`src/rtl/rca_wide_add_sequencer_if.sv`:
```
// Operand/result stream bundle for the wide-add sequencer.
// A transfer on either channel happens on a rising clk edge where valid and ready are both high;
// a producer holds valid and its data stable until that edge, and ready may be asserted regardless of valid.
interface rca_wide_add_sequencer_if #(
  parameter int WIDTH = 16,
  parameter int WORDS = 4
);
  localparam int OW = WIDTH * WORDS;

  logic          in_valid;
  logic          in_ready;
  logic [OW-1:0] in_a;
  logic [OW-1:0] in_b;
  logic          in_cin;
  logic          out_valid;
  logic          out_ready;
  logic [OW-1:0] out_sum;
  logic          out_cout;
  logic          out_ovf;

  modport master (
    output in_valid, in_a, in_b, in_cin, out_ready,
    input  in_ready, out_valid, out_sum, out_cout, out_ovf
  );

  modport slave (
    input  in_valid, in_a, in_b, in_cin, out_ready,
    output in_ready, out_valid, out_sum, out_cout, out_ovf
  );
endinterface

```
`src/rtl/rca_wide_add_sequencer.sv`:
```
// Multi-precision add controller: walks WORDS slices through an external WIDTH-bit
// ripple-carry adder, LSB slice first, chaining the carry through carry_q.
module rca_wide_add_sequencer #(
  parameter int WIDTH         = 16,
  parameter int WORDS         = 4,
  parameter int SETTLE_CYCLES = 2
) (
  input  logic                 clk,
  input  logic                 rst_n,
  rca_wide_add_sequencer_if.slave bus,
  output logic [WIDTH-1:0]     add_a,
  output logic [WIDTH-1:0]     add_b,
  output logic                 add_cin,
  input  logic [WIDTH-1:0]     add_sum,
  input  logic                 add_cout,
  output logic                 busy,
  output logic [1:0]           dbg_state
);
  localparam int OW    = WIDTH * WORDS;
  localparam int IDX_W = (WORDS > 1) ? $clog2(WORDS) : 1;
  localparam int CNT_W = (SETTLE_CYCLES > 1) ? $clog2(SETTLE_CYCLES) : 1;
  localparam logic [IDX_W-1:0] LAST_IDX = IDX_W'(WORDS - 1);
  localparam logic [CNT_W-1:0] LAST_CNT = CNT_W'(SETTLE_CYCLES - 1);

  typedef enum logic [1:0] {IDLE = 2'd0, RUN = 2'd1, DONE = 2'd2} state_t;

  state_t            state_q, state_d;
  logic [OW-1:0]     a_q, a_d, b_q, b_d, sum_q, sum_d;
  logic              carry_q, carry_d, cout_q, cout_d, ovf_q, ovf_d;
  logic [IDX_W-1:0]  idx_q, idx_d;
  logic [CNT_W-1:0]  cnt_q, cnt_d;
  logic [WIDTH-1:0]  add_a_q, add_a_d, add_b_q, add_b_d;
  logic              add_cin_q, add_cin_d;

  always_ff @(posedge clk or negedge rst_n) begin
    if (!rst_n) begin
      state_q   <= IDLE;
      a_q       <= '0;
      b_q       <= '0;
      sum_q     <= '0;
      carry_q   <= 1'b0;
      cout_q    <= 1'b0;
      ovf_q     <= 1'b0;
      idx_q     <= '0;
      cnt_q     <= '0;
      add_a_q   <= '0;
      add_b_q   <= '0;
      add_cin_q <= 1'b0;
    end else begin
      state_q   <= state_d;
      a_q       <= a_d;
      b_q       <= b_d;
      sum_q     <= sum_d;
      carry_q   <= carry_d;
      cout_q    <= cout_d;
      ovf_q     <= ovf_d;
      idx_q     <= idx_d;
      cnt_q     <= cnt_d;
      add_a_q   <= add_a_d;
      add_b_q   <= add_b_d;
      add_cin_q <= add_cin_d;
    end
  end

  always_comb begin
    state_d   = state_q;
    a_d       = a_q;
    b_d       = b_q;
    sum_d     = sum_q;
    carry_d   = carry_q;
    cout_d    = cout_q;
    ovf_d     = ovf_q;
    idx_d     = idx_q;
    cnt_d     = cnt_q;
    add_a_d   = '0;
    add_b_d   = '0;
    add_cin_d = 1'b0;

    case (state_q)
      IDLE: begin
        if (bus.in_valid) begin
          a_d     = bus.in_a;
          b_d     = bus.in_b;
          carry_d = bus.in_cin;
          idx_d   = '0;
          cnt_d   = '0;
          state_d = RUN;
        end
      end
      RUN: begin
        if (cnt_q == LAST_CNT) begin
          sum_d[idx_q*WIDTH +: WIDTH] = add_sum;
          carry_d = add_cout;
          cnt_d   = '0;
          if (idx_q == LAST_IDX) begin
            // Signed overflow: like-signed operands producing a result of the other sign.
            cout_d  = add_cout;
            ovf_d   = (a_q[OW-1] == b_q[OW-1]) && (add_sum[WIDTH-1] != a_q[OW-1]);
            state_d = DONE;
          end else begin
            idx_d = idx_q + 1'b1;
          end
        end else begin
          cnt_d = cnt_q + 1'b1;
        end
      end
      DONE: begin
        if (bus.out_ready) state_d = IDLE;
      end
      default: state_d = IDLE;
    endcase

    // Adder inputs are registered from next-state values so they change only on a clock edge.
    if (state_d == RUN) begin
      add_a_d   = a_d[idx_d*WIDTH +: WIDTH];
      add_b_d   = b_d[idx_d*WIDTH +: WIDTH];
      add_cin_d = carry_d;
    end
  end

  assign add_a         = add_a_q;
  assign add_b         = add_b_q;
  assign add_cin       = add_cin_q;
  assign busy          = (state_q == RUN);
  assign dbg_state     = state_q;
  assign bus.in_ready  = (state_q == IDLE);
  assign bus.out_valid = (state_q == DONE);
  assign bus.out_sum   = sum_q;
  assign bus.out_cout  = cout_q;
  assign bus.out_ovf   = ovf_q;
endmodule

```
`src/flat_wrapper.sv`:
```
// flat-port wrapper written by rule: the top's interface ports become plain ports
module rca_wide_add_sequencer_flat 
#(
  parameter int WIDTH         = 16,
  parameter int WORDS         = 4,
  parameter int SETTLE_CYCLES = 2
)
  (clk, rst_n, add_a, add_b, add_cin, add_sum, add_cout, busy, dbg_state, bus_in_valid, bus_in_a, bus_in_b, bus_in_cin, bus_out_ready, bus_in_ready, bus_out_valid, bus_out_sum, bus_out_cout, bus_out_ovf);
  rca_wide_add_sequencer_if #(.WIDTH(WIDTH), .WORDS(WORDS)) bus_i ();
  input  logic clk;
  input  logic rst_n;
  output logic [WIDTH-1:0] add_a;
  output logic [WIDTH-1:0] add_b;
  output logic add_cin;
  input  logic [WIDTH-1:0] add_sum;
  input  logic add_cout;
  output logic busy;
  output logic [1:0] dbg_state;
  input wire logic [$bits(bus_i.in_valid)-1:0] bus_in_valid;
  input wire logic [$bits(bus_i.in_a)-1:0] bus_in_a;
  input wire logic [$bits(bus_i.in_b)-1:0] bus_in_b;
  input wire logic [$bits(bus_i.in_cin)-1:0] bus_in_cin;
  input wire logic [$bits(bus_i.out_ready)-1:0] bus_out_ready;
  output wire logic [$bits(bus_i.in_ready)-1:0] bus_in_ready;
  output wire logic [$bits(bus_i.out_valid)-1:0] bus_out_valid;
  output wire logic [$bits(bus_i.out_sum)-1:0] bus_out_sum;
  output wire logic [$bits(bus_i.out_cout)-1:0] bus_out_cout;
  output wire logic [$bits(bus_i.out_ovf)-1:0] bus_out_ovf;
  assign bus_i.in_valid = bus_in_valid;
  assign bus_i.in_a = bus_in_a;
  assign bus_i.in_b = bus_in_b;
  assign bus_i.in_cin = bus_in_cin;
  assign bus_i.out_ready = bus_out_ready;
  assign bus_in_ready = bus_i.in_ready;
  assign bus_out_valid = bus_i.out_valid;
  assign bus_out_sum = bus_i.out_sum;
  assign bus_out_cout = bus_i.out_cout;
  assign bus_out_ovf = bus_i.out_ovf;
  rca_wide_add_sequencer #(.WIDTH(WIDTH), .WORDS(WORDS), .SETTLE_CYCLES(SETTLE_CYCLES)) u_core (.clk(clk), .rst_n(rst_n), .bus(bus_i), .add_a(add_a), .add_b(add_b), .add_cin(add_cin), .add_sum(add_sum), .add_cout(add_cout), .busy(busy), .dbg_state(dbg_state));
endmodule
```
`config.mk`:
```
export PLATFORM = asap7
export DESIGN_NAME = rca_wide_add_sequencer_flat
export DESIGN_NICKNAME = d
export VERILOG_FILES = /design/src/rtl/rca_wide_add_sequencer_if.sv /design/src/rtl/rca_wide_add_sequencer.sv /design/src/flat_wrapper.sv
export SDC_FILE = /design/constraint.sdc
export NUM_CORES = 1
export LEC_CHECK = 0
export BUFFER_PORTS_ARGS = -buffer_cell BUFx4_ASAP7_75t_R
export CELL_PAD_IN_SITES_DETAIL_PLACEMENT = 1
export CELL_PAD_IN_SITES_GLOBAL_PLACEMENT = 2
export CORE_MARGIN = 1
export CORE_UTILIZATION = 37
export CORNER = BC
export DETAILED_ROUTE_END_ITERATION = 10
export MAX_ROUTING_LAYER = M5
export PLACE_DENSITY_LB_ADDON = 0.1
export SLEW_MARGIN = 10
export SYNTH_ARGS = -nofsm -noshare
export SYNTH_HDL_FRONTEND = slang
export SYNTH_SLANG_ARGS = --single-unit
export TNS_END_PERCENT = 100
```
`constraint.sdc`:
```
# times in ps, capacitances in fF
create_clock -name clk -period 280 [get_ports clk]
set_input_delay 28 -clock clk [delete_from_list [all_inputs] [get_ports clk]]
set_output_delay 28 -clock clk [all_outputs]
set_load 1 [all_outputs]
```
`asap7_excerpts/config.mk`:
```
# Some lines of asap7/config.mk
# The design's config.mk overrides what is set with ?=.
export DONT_USE_CELLS          = *x1p*_ASAP7* *xp*_ASAP7*
export DONT_USE_CELLS          += SDF* ICG*
export MIN_ROUTING_LAYER       ?= M2
export MIN_CLK_ROUTING_LAYER   ?= M4
export MAX_ROUTING_LAYER       ?= M7
```
`asap7_excerpts/tech.lef`:
```
# Some lines of asap7/lef/asap7_tech_1x_201209.lef
LAYER M2
  TYPE ROUTING ;
  DIRECTION HORIZONTAL ;
  WIDTH 0.018 ;
  PITCH 0.045 0.036 ;
END M2
LAYER M3
  TYPE ROUTING ;
  DIRECTION VERTICAL ;
  PITCH 0.036 ;
  WIDTH 0.018 ;
END M3
LAYER M4
  TYPE ROUTING ;
  DIRECTION HORIZONTAL ;
  PITCH 0.048 ;
  WIDTH 0.024 ;
END M4
LAYER M5
  TYPE ROUTING ;
  DIRECTION VERTICAL ;
  PITCH 0.048 ;
  WIDTH 0.024 ;
END M5
LAYER M6
  TYPE ROUTING ;
  DIRECTION HORIZONTAL ;
  PITCH 0.064 ;
  WIDTH 0.032 ;
END M6
LAYER M7
  TYPE ROUTING ;
  DIRECTION VERTICAL ;
  PITCH 0.064 ;
  WIDTH 0.032 ;
  TYPE ROUTING ;
  DIRECTION VERTICAL ;
END M7
# Some lines of asap7/lef/asap7sc7p5t_28_R_1x_220121a.lef
SITE asap7sc7p5t
  CLASS CORE ;
  SIZE 0.054 BY 0.270 ;
END asap7sc7p5t
```
`asap7_excerpts/setRC.tcl`:
```
# Some lines of asap7/setRC.tcl
# Resistance in kohm and capacitance in fF, per um of wire. Final timing uses extracted values instead.
set_layer_rc -layer M2 -resistance 4.62311E-02 -capacitance 1.84542E-01
set_layer_rc -layer M3 -resistance 3.63251E-02 -capacitance 1.53955E-01
set_layer_rc -layer M4 -resistance 2.03083E-02 -capacitance 1.89434E-01
set_layer_rc -layer M5 -resistance 1.93005E-02 -capacitance 1.71593E-01
set_layer_rc -layer M6 -resistance 1.18619E-02 -capacitance 1.76146E-01
set_layer_rc -layer M7 -resistance 1.25311E-02 -capacitance 1.47030E-01
set_wire_rc -signal -resistance 3.23151E-02 -capacitance 1.73323E-01
set_wire_rc -clock -resistance 5.13971E-02 -capacitance 1.44549E-01
```
`asap7_excerpts/cells.lib`:
```
/* Parts of the Liberty data used for synthesis and timing (excerpt, values as in the source).
   Cells: for some kinds of gate, the type with the most instances after synthesis of the first run.
   It also covers part of the worst setup path after synthesis of the first run. Some of that path's
   arcs have their delay table, in full. Of an arc's conditions, only those that set its delay on
   the path are kept. Further tables are examples, with their first few index points only. All files
   have the units and conditions of the first. Other cells, attributes and tables are omitted. */
/* asap7/lib/NLDM/asap7sc7p5t_AO_RVT_FF_nldm_211120.lib.gz */
library (asap7sc7p5t_AO_RVT_FF_nldm_211120) {
  delay_model : table_lookup;
  capacitive_load_unit (1,ff);
  leakage_power_unit : "1pW";
  time_unit : "1ps";
  voltage_unit : "1V";
  nom_temperature : 0;
  nom_voltage : 0.77;
  operating_conditions (PVT_0P77V_0C) {
    process : 1;
    temperature : 0;
    voltage : 0.77;
  }
  lu_table_template (delay_template_7x7_x1) {
    variable_1 : input_net_transition;
    variable_2 : total_output_net_capacitance;
  }
  cell (AO21x1_ASAP7_75t_R) {
    area : 0.08748;
    leakage_power () {
      value : 82.0151;
    }
    pin (Y) {
      direction : output;
      function : "(A1 * A2) + (B)";
      max_capacitance : 46.08;
    }
    pin (A1) {
      direction : input;
      capacitance : 0.620008;
      rise_capacitance : 0.620008;
      fall_capacitance : 0.611597;
    }
    pin (A2) {
      direction : input;
      capacitance : 0.634173;
      rise_capacitance : 0.634173;
      fall_capacitance : 0.634001;
    }
    pin (B) {
      direction : input;
      capacitance : 0.634463;
      rise_capacitance : 0.626818;
      fall_capacitance : 0.634463;
    }
  }
  cell (AO22x2_ASAP7_75t_R) {
    area : 0.1458;
    pin (Y) {
      direction : output;
      function : "(A1 * A2) + (B1 * B2)";
      max_capacitance : 92.16;
      timing () {
        related_pin : "A2";
        timing_sense : positive_unate;
        timing_type : combinational;
        when : "(A1 * !B1 * !B2)";
        cell_rise (delay_template_7x7_x1) {
          index_1 ("5, 10, 20, 40, 80, 160, 320");
          index_2 ("1.44, 2.88, 5.76, 11.52, 23.04, 46.08, 92.16");
          values ( \
            "16.8423, 19.4029, 23.7913, 31.7595, 47.1249, 77.5779, 138.354", \
            "18.3002, 20.8601, 25.2504, 33.2265, 48.5879, 79.0506, 139.833", \
            "21.1913, 23.7005, 28.0964, 36.0626, 51.4259, 81.886, 142.667", \
            "25.5894, 28.1751, 32.6089, 40.636, 56.0098, 86.4955, 147.277", \
            "31.5055, 34.1831, 38.611, 46.6224, 62.1762, 92.6759, 153.476", \
            "39.2209, 42.058, 46.615, 54.6124, 69.9468, 100.526, 161.657", \
            "48.9349, 52.1486, 57.0374, 65.2579, 80.7171, 111.021, 171.895" \
          );
        }
      }
    }
    pin (A1) {
      direction : input;
      capacitance : 0.572704;
      rise_capacitance : 0.572704;
      fall_capacitance : 0.572347;
    }
    pin (A2) {
      direction : input;
      capacitance : 0.622443;
      rise_capacitance : 0.615006;
      fall_capacitance : 0.622443;
    }
    pin (B1) {
      direction : input;
      capacitance : 0.609381;
      rise_capacitance : 0.609381;
      fall_capacitance : 0.601837;
    }
    pin (B2) {
      direction : input;
      capacitance : 0.648766;
      rise_capacitance : 0.648766;
      fall_capacitance : 0.64873;
    }
  }
}
/* asap7/lib/NLDM/asap7sc7p5t_INVBUF_RVT_FF_nldm_220122.lib.gz */
library (asap7sc7p5t_INVBUF_RVT_FF_nldm_211120) {
  cell (INVx1_ASAP7_75t_R) {
    area : 0.04374;
    leakage_power () {
      value : 32.6162;
    }
    pin (Y) {
      direction : output;
      function : "!A";
      max_capacitance : 46.08;
    }
    pin (A) {
      direction : input;
      capacitance : 0.683716;
      rise_capacitance : 0.683678;
      fall_capacitance : 0.683716;
    }
  }
}
/* asap7/lib/NLDM/asap7sc7p5t_OA_RVT_FF_nldm_211120.lib.gz */
library (asap7sc7p5t_OA_RVT_FF_nldm_211120) {
  cell (OA21x2_ASAP7_75t_R) {
    area : 0.10206;
    leakage_power () {
      value : 118.393;
    }
    pin (Y) {
      direction : output;
      function : "(A1 * B) + (A2 * B)";
      max_capacitance : 92.16;
    }
    pin (A1) {
      direction : input;
      capacitance : 0.618357;
      rise_capacitance : 0.61012;
      fall_capacitance : 0.618357;
    }
    pin (A2) {
      direction : input;
      capacitance : 0.64849;
      rise_capacitance : 0.64849;
      fall_capacitance : 0.648421;
    }
    pin (B) {
      direction : input;
      capacitance : 0.636321;
      rise_capacitance : 0.636321;
      fall_capacitance : 0.629252;
    }
  }
}
/* asap7/lib/NLDM/asap7sc7p5t_SIMPLE_RVT_FF_nldm_211120.lib.gz */
library (asap7sc7p5t_SIMPLE_RVT_FF_nldm_250407) {
  lu_table_template (delay_template_7x7) {
    variable_1 : input_net_transition;
    variable_2 : total_output_net_capacitance;
  }
  cell (AND5x1_ASAP7_75t_R) {
    area : 0.11664;
    pin (Y) {
      direction : output;
      function : "(A * B * C * D * E)";
      max_capacitance : 368.64;
      timing () {
        related_pin : "C";
        timing_sense : positive_unate;
        timing_type : combinational;
        cell_rise (delay_template_7x7) {
          index_1 ("5, 10, 20, 40, 80, 160, 320");
          index_2 ("5.76, 11.52, 23.04, 46.08, 92.16, 184.32, 368.64");
          values ( \
            "42.0192, 57.9313, 88.3999, 148.833, 269.489, 510.75, 993.306", \
            "42.8791, 58.7997, 89.2705, 149.676, 270.37, 511.614, 994.171", \
            "44.4403, 60.3535, 90.8422, 151.249, 271.946, 513.191, 995.749", \
            "47.2935, 63.2605, 93.7601, 154.182, 274.875, 516.116, 998.684", \
            "51.4765, 67.6837, 98.357, 158.784, 279.461, 520.728, 1003.24", \
            "57.4804, 73.706, 104.501, 165.255, 285.93, 527.17, 1009.67", \
            "65.9414, 82.4223, 113.256, 173.961, 295.052, 536.36, 1018.71" \
          );
        }
      }
    }
    pin (A) {
      direction : input;
      capacitance : 0.565781;
      rise_capacitance : 0.563914;
      fall_capacitance : 0.565781;
    }
    pin (B) {
      direction : input;
      capacitance : 0.521039;
      rise_capacitance : 0.521039;
      fall_capacitance : 0.510908;
    }
    pin (C) {
      direction : input;
      capacitance : 0.519626;
      rise_capacitance : 0.519626;
      fall_capacitance : 0.508592;
    }
    pin (D) {
      direction : input;
      capacitance : 0.519304;
      rise_capacitance : 0.519304;
      fall_capacitance : 0.507665;
    }
    pin (E) {
      direction : input;
      capacitance : 0.560405;
      rise_capacitance : 0.560405;
      fall_capacitance : 0.547897;
    }
  }
  cell (NAND2x1_ASAP7_75t_R) {
    area : 0.08748;
    cell_leakage_power : 73.0228;
    leakage_power () {
      value : 73.0228;
    }
    pin (Y) {
      direction : output;
      function : "(!A) + (!B)";
      max_capacitance : 46.08;
      timing () {
        related_pin : "A";
        timing_sense : negative_unate;
        timing_type : combinational;
        cell_rise (delay_template_7x7) {
          index_1 ("5, 10, 20, 40, 80, 160, 320");
          index_2 ("0.72, 1.44, 2.88, 5.76, 11.52, 23.04, 46.08");
          values ( \
            "7.75494, 9.7572, 13.6493, 21.2951, 36.4812, 66.7706, 127.311", \
            "9.39398, 11.4082, 15.3268, 23.0008, 38.2052, 68.507, 129.047", \
            "12.2943, 14.6909, 18.764, 26.4519, 41.6977, 72.0438, 132.584", \
            "16.4925, 19.5726, 24.8797, 33.49, 48.736, 79.0879, 139.679", \
            "22.6271, 26.6672, 33.6571, 44.9163, 62.784, 93.2773, 153.858", \
            "31.9254, 37.2873, 46.4897, 61.2265, 84.8613, 121.191, 182.38", \
            "47.13, 54.009, 65.6682, 85.2453, 116.418, 164.373, 238.201" \
          );
        }
      }
    }
    pin (A) {
      direction : input;
      capacitance : 1.07898;
      rise_capacitance : 1.07898;
      fall_capacitance : 1.04531;
    }
    pin (B) {
      direction : input;
      capacitance : 1.08055;
      rise_capacitance : 1.07894;
      fall_capacitance : 1.08055;
    }
  }
}
/* asap7/lib/NLDM/asap7sc7p5t_SEQ_RVT_FF_nldm_220123.lib */
library (asap7sc7p5t_SEQ_RVT_FF_nldm_220123) {
  power_lut_template (passive_power_template_7x1) {
    variable_1 : input_transition_time;
  }
  cell (DFFASRHQNx1_ASAP7_75t_R) {
    area : 0.37908;
    leakage_power () {
      value : 190.671;
    }
    pin (QN) {
      direction : output;
      function : "IQN";
      max_capacitance : 46.08;
    }
    pin (CLK) {
      direction : input;
      capacitance : 0.503152;
      rise_capacitance : 0.503152;
      fall_capacitance : 0.502958;
      internal_power () {
        when : "(!D * !RESETN * !SETN * !QN)";
        rise_power (passive_power_template_7x1) {
          index_1 ("5, 10, 20");
          values ( \
            "0.3345, 0.32966, 0.324972" \
          );
        }
      }
    }
    pin (D) {
      direction : input;
      capacitance : 0.623429;
      rise_capacitance : 0.623429;
      fall_capacitance : 0.620511;
    }
    pin (RESETN) {
      direction : input;
      capacitance : 0.802909;
      rise_capacitance : 0.802909;
      fall_capacitance : 0.800303;
    }
    pin (SETN) {
      direction : input;
      capacitance : 1.16446;
      rise_capacitance : 1.16211;
      fall_capacitance : 1.16446;
    }
    ff (IQN,IQNN) {
      clear : "!SETN";
      clocked_on : "CLK";
      next_state : "!D";
      preset : "!RESETN";
    }
  }
}
```
; Word level (Yosys, flattened, before mapping)
; Index checks and enable logic that the tools add are counted.
; Widths: inputs -> output; s select.
[word_totals]
register_bits = 233
[classes]
muxes = 23
eq_ne = 7
reduce_logical = 6
addsub = 3
shift = 4
[op_table]
columns = cell, n
row1 = $mux 64, 4
row2 = $shiftx 64x7->16, 2
row3 = $bwmux 64, 1
row4 = $shift 16x34->64 const A, 1
row5 = $shiftx 16x34->64, 1
row6 = $neg 6->34, 1
row7 = $mux 16, 2
row8 = $mux 2, 7
row9 = $pmux 2 s3, 1
row10 = $mux 1, 5
row11 = $eq 2x1->1 const B, 2
row12 = $eq 2x2->1 const B, 2
row13 = $pmux 1 s2, 2
row14 = $pmux 2 s2, 1
row15 = $reduce_and 2->1, 2
row16 = $reduce_and 3->1, 1
row17 = $add 2x1->2 const B, 1
row18 = $logic_not 2->1, 1
row19 = $ne 2x2->1 const B, 1
row20 = $reduce_bool 2->1, 1
row21 = $add 1x1->1 const B, 1
row22 = $eq 1x1->1, 1
row23 = $logic_and 1x1->1, 1
row24 = $ne 1x1->1, 1

; Depth between registers and ports, before layout
; Gate-level depths: netlist of the first run.
[depth]
word_depth = 6
ltp_mapped = 8
depth_no_buf = 6

; Worst setup path before layout of the first run
; No wires, ideal clock.
[synth_path]
path_type = register -> register
startpoint = register u_core.state_q[0] (netlist: u_core.dbg_state[0])
endpoint = register u_core.add_a_q[10] (netlist: u_core.add_a[10])
slack_ps = 72.5
setup_ps = 14.7
path_stages_with_launch = 7
arrival_time_ps = 192.8
n_path_buf = 2
path_cell_list = DFFASRHQNx1 -> BUFx2 -> NAND2x1 -> BUFx2 -> AND5x1 -> AO21x1 -> AO22x2
[synth_between]
elab_chain_cells = 5
elab_cells_between_ends = 13
classes_between = 3 x eq/ne / 1 x shift / 8 x mux / 1 x reduce/logical
[synth_lines]
columns = item, line_no
row1 = start: declaration, rca_wide_add_sequencer.sv:27  ; state_t state_q, state_d;
row2 = start signal: assignment, rca_wide_add_sequencer.sv:50  ; state_q <= state_d;
row3 = "parallel branches: the longest is 4 deep, another holds $shiftx 64x7->16", -
row4 = $mux 16 *, rca_wide_add_sequencer.sv:114  ; if (state_d == RUN) begin
row5 = named net u_core.add_a_d[10], rca_wide_add_sequencer.sv:32  ; logic [WIDTH-1:0] add_a_q, add_a_d, add_b_q, add_b_d;
row6 = end signal: assignment, rca_wide_add_sequencer.sv:46  ; add_a_q <= '0;
row7 = end signal: assignment, rca_wide_add_sequencer.sv:59  ; add_a_q <= add_a_d;
row8 = end: declaration, rca_wide_add_sequencer.sv:32
; Mark *: on every way through the listed nets, which the timed path passes.
; A chain may end at the register's enable or synchronous reset.

; Final worst setup path of the first run
[layout_path]
startpoint = register u_core.state_q[0] (netlist: u_core.dbg_state[0])
endpoint = register u_core.add_b_q[14] (netlist: u_core.add_b[14])
[layout_between]
elab_chain_cells = 5
elab_cells_between_ends = 13
classes_between = 3 x eq/ne / 1 x shift / 8 x mux / 1 x reduce/logical
[layout_lines]
columns = item, line_no
row1 = $mux 2, rca_wide_add_sequencer.sv:95  ; if (idx_q == LAST_IDX) begin
row2 = $mux 2, rca_wide_add_sequencer.sv:91  ; if (cnt_q == LAST_CNT) begin
row3 = $pmux 2 s3 *, rca_wide_add_sequencer.sv:79  ; case (state_q)
row4 = named net u_core.state_d[0], rca_wide_add_sequencer.sv:27
row5 = $eq 2x1->1 *, rca_wide_add_sequencer.sv:114
row6 = $mux 16 *, rca_wide_add_sequencer.sv:114
row7 = named net u_core.add_b_d[14], rca_wide_add_sequencer.sv:32
row8 = end signal: assignment, rca_wide_add_sequencer.sv:47  ; add_b_q <= '0;
row9 = end signal: assignment, rca_wide_add_sequencer.sv:60  ; add_b_q <= add_b_d;
row10 = end: declaration, rca_wide_add_sequencer.sv:32
; The timed path passes the listed nets; every way through them passes the cells marked *.

; The excerpt's cells in the synthesized netlist of the first run
[synth_cell_usage]
columns = cell, n, total_area_um2
row1 = DFFASRHQNx1, 233, 88.326
row2 = NAND2x1, 162, 14.172
row3 = INVx1, 109, 4.768
row4 = OA21x2, 101, 10.308
row5 = AO21x1, 101, 8.835
row6 = AND5x1, 62, 7.232
row7 = AO22x2, 31, 4.520
row8 = types not in the excerpt (21), 262, 22.512
row9 = total, 1061, 160.672

; Worst setup path after synthesis of the first run, arc by arc
; No wires, ideal clock.
[synth_launch]
path_type = register -> register
launch_clock_arrival_ps = 0.0
[synth_path_arcs]
columns = cell, pins, edges, input_slew_ps, fanout, load_fF, arc_delay_ps
row1 = DFFASRHQNx1, CLK to QN, rise to fall, 0.0, 4, 3.21, 46.3
row2 = BUFx2, A to Y, fall to fall, 28.4, 10, 7.01, 27.8
row3 = NAND2x1, A to Y, fall to rise, 20.7, 10, 7.90, 32.4
row4 = BUFx2, A to Y, rise to rise, 52.8, 10, 5.20, 28.1
row5 = AND5x1, C to Y, rise to rise, 19.4, 1, 0.63, 30.2
row6 = AO21x1, B to Y, rise to rise, 11.8, 1, 0.62, 11.9
row7 = AO22x2, A2 to Y, rise to rise, 7.6, 1, 0.62, 16.1
[synth_path_end]
arrival_time_ps = 192.8
required_time_ps = 265.3
slack_ps = 72.5

==> impl_metrics.tcl, run 1 <==
set metrics [dict create \
    path_max_fanout 32 \
    powerDensity_nw_per_um2 34200 \
    ios 254 \
    vias_per_cell 6.36 \
    crit_path_frequent_cell "OA21x2" \
    synth_top_area_cell "DFFASRHQNx1" \
    clk_latency_ps 75 \
    area_growth_pct 47.3 \
    r2r_start "u_core.dbg_state[0]" \
    fmax_mhz 3920 \
    leakagePower_nw 129 \
    hpwl_um 3040 \
    grt_pass1_vias 13000 \
    place.gp.congestion 0.599 \
    first_pass_iters 3 \
    worstPathRequired_ps 339 \
    tightest_slew_ps 201 \
    initial_utilization_pct 37.7 \
    finish.utilization_pct 55.5 \
    r2r_end "u_core.add_b[14]" \
    synth_top_area_share_pct 55.0 \
    coreArea_sq_um 427 \
    numCtsBuffers 28 \
    slew_viol_final 0 \
    critPathSlowestCell "DFFASRHQNx1" \
    die_height_um 22.8 \
    antenna_cells 0 \
    yosysUniqueCellTypes 28 \
    ant_nets 0 \
    track_usage_pct 14.0 \
    fin_setup_tns_ps 0 \
    min_from "bus_in_valid" \
    ys_seq_area_share_pct 55.0 \
    clk_pin_slew_worst_paths_ps 11 \
    gr-total-overflow 0 \
    netlist_instances 1061 \
    grt_pass1_wl_um 7290 \
    crit_path_end_kind "register" \
    wl_um 4730 \
    drt_iter0_drc 258 \
    critPathLaunch "u_core.dbg_state[0]" \
    hold_viol 0 \
    rsz0062_at_grt "false" \
    clock_skew_ps 5.02 \
    criticalPathCategory "reg2reg" \
    max_stage_delay_ps 65 \
    hp-class "in2reg" \
    arrival_ps 314 \
    reg2reg_setup_slack_ps 25 \
    holdPathEnd "u_core.dbg_state[0]" \
    synth-async-reset-ratio_pct 100 \
    grt_start_max_net_pins 48 \
    period_share_pct 91.2 \
    die_area_sq_um 522 \
    reg2reg_depth 6 \
    path_cells "BUFx3, INVx1, OA21x2, OA21x2, OA211x2, AO22x2" \
    num_vias 13400 \
    slew_headroom_pct 37.3 \
    num_rows 76 \
    maxCapViolCount 0 \
    vdd_drop_max_mv 10.4 \
    whs_path_depth 4 \
    final-setup-viol-count 0 \
    finalCriticalPeriod_ps 255 \
    syn_area_per_cell_sq_um 0.151 \
    status "finished, final reports clean" \
    layout.nets 2094 \
    drc_errors 0 \
    drive_above_1_share_pct 53.1 \
    critPathLaunchType "register" \
    dieWidth_um 22.8 \
    clkSinkCount 233 \
    cts-root-buf "BUFx4" \
    yosysWarningCount 1 \
    cts-htree-levels 1 \
    cts_resized 0 \
    netlist_area_sq_um 161 \
    cts_tree "done" \
    synth_ff_type "DFFASRHQNx1" \
    clockBufferDepth 3 \
    portBuffers 253 \
    synth-seq-cells 233 \
    wire_per_inst_um 2.24 \
    synth_area_leaders "DFFASRHQNx1, NAND2x1, OA21x2" \
]
## flip-flops by register name, indices dropped and copies added (netlist names)
register and flops:
u_core.b_q 64, u_core.idx_q 2, u_core.cnt_q 1, u_core.carry_q 1
u_core.bus.out_ovf 1, u_core.add_a 16, u_core.bus.out_cout 1, u_core.bus.out_sum 64
u_core.a_q 64, u_core.add_cin 1, u_core.add_b 16, u_core.dbg_state 2
## logic make-up after synthesis
logic type / count (synthesis) / share of synthesized area [%]
buffers and inverters: 184 / 6.48
AOI/OAI and AO/OA: 239 / 15.2
other: 1 / 0.0272
DFF: 233 / 55.0
and+or+nand+nor: 404 / 23.3
## power by group
part           leakage [nW]  switching, mW  internal, mW
logic                  94.5           1.92          2.57
registers              28.0          0.301          2.21
clock network          6.10          0.451         0.645
## layer usage
| layer | vias to the layer above | routed length (um) | global-route usage (%) |
|---|---|---|---|
| M3 | 712 | 2270 | 21.4 |
| M1 | 5025 | - | - |
| M4 | 187 | 355 | 2.72 |
| M6 | 0 | 0 | - |
| M2 | 7509 | 1920 | 26.0 |
| M5 | 0 | 185 | 2.59 |
| M7 | - | 0 | - |
## layout by cell type, fill, tap and decap left out, drive strengths merged, types with 2 or more instances in the layout
master     netlist  routed
BUF             73     741
DFFASRHQN      233     233
TIEHI            1     233
NAND2          162     162
INV            111     111
OA21           101     101
AO21           101     101
AND2            98      98
OR2             64      64
AND5            62      62
AO22            31      31
OR3              6       6
AND3             5       5
NAND3            2       2
NOR2             2       2
AND4             2       2
## area by class of cell
cell class | instances | area [sq um]
Multi-Input combinational cell | 643 | 62.0
Tie cell | 233 | 10.2
Tap cell | 152 | 4.43
Clock buffer | 47 | 7.20
Timing Repair Buffer | 694 | 59.6
Fill cell | 3077 | 190
Sequential cell | 233 | 88.3
Inverter | 111 | 4.93
## repair_timing
action	in CTS	in global routing
endpoints found under the hold margin	275	30
hold buffers	343	57
setup buffers	0	0
## worst max-delay path, delay by kind of cell (launching register included)
family          cells  cell delay [ps]
flops               1               65
buf+inv             2               41
compound gates      4              123
## worst max path at each step
stage | slack (ps) | to | cells after the start
after floorplan | 73 | u_core.add_a[10] | 6
after global placement | 34 | u_core.add_b[14] | 6
after detailed placement | 32 | u_core.add_b[14] | 6
after CTS | 24 | busy | 5
after global routing | 16 | busy | 5
final | 25 | u_core.add_b[14] | 6
## stage by stage
| stage | cells | area (sq um) | power [mW] | hold WS [ps] | setup WS [ps] |
|---|---|---|---|---|---|
| 6_report | 2113 | 237 | 8.11 | 7.23 | 24.7 |
| 4_1_cts | 2056 | 233 | 8.09 | -16.5 | 24.1 |
| 5_1_grt | 2113 | 237 | 8.39 | 1.06 | 15.7 |
| 2_1_floorplan | 1293 | 171 | 5.65 | 11.1 | 72.5 |
| 3_3_place_gp | 1666 | 200 | 6.61 | 39.9 | 33.8 |
| 3_5_place_dp | 1666 | 200 | 6.64 | 40.3 | 32.0 |
## cell usage after synthesis (6+ instances only)
master and number:
INVx1 109, BUFx2 66, DFFASRHQNx1 233, AND5x1 62
AO21x1 101, AND2x2 98, NAND2x1 162, OA21x2 101
AO22x2 31, OR2x2 64, OR3x1 6, BUFx3 6
(Power assumes the default switching activity.)
==> run 2: changes to the inputs <==
Settings changed: RECOVER_POWER from default to 50.
==> impl_metrics.tcl, run 2 (same netlist as run 1, synthesis figures left out) <==
set metrics [dict create \
    num_rows 76 \
    crit_path_end_kind "register" \
    dieWidth_um 22.8 \
    place.gp.congestion 0.599 \
    die_area_sq_um 522 \
    final_common_cell "BUFx2" \
    clk_pin_slew_worst_paths_ps 11 \
    rsz0062_at_grt "false" \
    drt_iter0_drc 232 \
    hold_viol 0 \
    clock_skew_ps 5.33 \
    cts-root-buf "BUFx4" \
    cts_tree "done" \
    final-setup-viol-count 0 \
    initial_utilization_pct 37.7 \
    power.total_mw 8.09 \
    grt_start_max_net_pins 48 \
    ios 254 \
    clockBufferDepth 3 \
    powerDensity_nw_per_um2 34300 \
    grt_pass1_wl_um 7290 \
    max_stage_delay_ps 63 \
    tightest_slew_ps 195 \
    cts-htree-levels 1 \
    area_growth_pct 47.0 \
    top_usage_layer "M2" \
    use_m4_pct 2.72 \
    use_m2_pct 26.0 \
    cts_resized 0 \
    n_fill_cell 3078 \
    criticalPathCategory "reg2reg" \
    path_buf_inv 1 \
    maxCapViolCount 0 \
    min_from "bus_in_valid" \
    leakagePower_nw 128 \
    slew_headroom_pct 39.2 \
    track_usage_pct 14.0 \
    num_vias 13300 \
    grt_pass1_vias 13000 \
    clkSinkCount 233 \
    finalCriticalPeriod_ps 258 \
    critPathSlowestCell "DFFASRHQNx1" \
    whs_ps 6.29 \
    slew_viol_final 0 \
    critPathLaunchType "register" \
    drive_above_1_share_pct 53.1 \
    cts_hold_buffers 343 \
    ant_nets 0 \
    vdd_drop_max_mv 10.3 \
    postCtsSetupBuffers 0 \
    die_height_um 22.8 \
    worstPathRequired_ps 339 \
    portBuffers 253 \
    numCtsBuffers 28 \
    gr-total-overflow 0 \
    clk_latency_ps 75 \
    antenna_cells 0 \
    period_share_pct 92.1 \
    wl_um 4720 \
    coreArea_sq_um 427 \
    layout_common_cells "BUFx2, BUFx4, DFFASRHQNx1, TIEHIx1, NAND2x1" \
    status "finished, final reports clean" \
    drc_errors 0 \
    wire_per_inst_um 2.23 \
    layout.cells.non_filler 2113 \
    path_max_fanout 40 \
    first_pass_iters 4 \
    vias_per_cell 6.28 \
    layout.nets 2094 \
    placed_cells 1666 \
    hpwl_um 3040 \
    critPathLaunch "u_core.dbg_state[1]" \
    path_cells "NAND3x1, BUFx6f, OR2x2, AND5x1, AO21x1, AO22x2" \
    hp-class "in2reg" \
    arrival_ps 317 \
    r2r_start "u_core.dbg_state[1]" \
    fin_setup_tns_ps 0 \
    finish.utilization_pct 55.4 \
    grt_use_m3_pct 21.4 \
    crit_family "simple AND/OR/NAND/NOR gates" \
    fmax_mhz 3880 \
]
-- run 2: changes by cell type in the layout (fill, tap and decap cells not counted) --
cell / before / now
BUFx2: 409 / 420
BUFx3: 23 / 18
BUFx6f: 18 / 13
BUFx4f: 1 / 0
NAND3x1: 0 / 1
NAND3x2: 2 / 1
-- run 2: per-stage QoR --
stage / instance area (sq um) / setup slack (ps)
detailed placement: 200 / 32.0
finish: 236 / 22.0
CTS: 233 / 24.1
global placement: 200 / 33.8
floorplan: 171 / 72.5
global route: 236 / 8.92
-- run 2: final cells by class --
cell class	count	area [sq um]	share of cell area, %
Clock buffer	47	7.20	3.05
Inverter	111	4.93	2.09
Multi-Input combinational cell	643	61.9	26.2
Sequential cell	233	88.3	37.4
Tap cell	152	4.43	1.88
Tie cell	233	10.2	4.32
Timing Repair Buffer	694	59.2	25.0
-- run 2: power breakdown --
| part | switching [mW] | internal (mW) |
|---|---|---|
| sequential | 0.297 | 2.21 |
| combinational | 1.92 | 2.57 |
| clock | 0.450 | 0.645 |
| total | 2.67 | 5.43 |
-- run 2: final timing paths --
path,endpoint,slack (ps),cells past startpoint
worst max-delay path,u_core.add_a[6],22,6
worst min-delay path,u_core.dbg_state[0],6,4
worst max register to register,u_core.add_a[6],22,6
worst min register to register,u_core.bus.out_ovf,40,1
max in group asynchronous,u_core.a_q[32],182,5
min in group asynchronous,u_core.a_q[61],25,5
-- run 2: worst min-delay path, delay by kind of cell --
family                 cells  cell delay [ps]
AOI/OAI and AO/OA          2               32
buffers and inverters      2               31
-- run 2: layer usage --
| metal | wire (um) | part of all wire (%) |
|---|---|---|
| M2 | 1910 | 41 |
| M5 | 184 | 3.9 |
| M3 | 2260 | 48 |
| M6 | 0 | 0 |
| M4 | 356 | 7.5 |
| M7 | 0 | 0 |
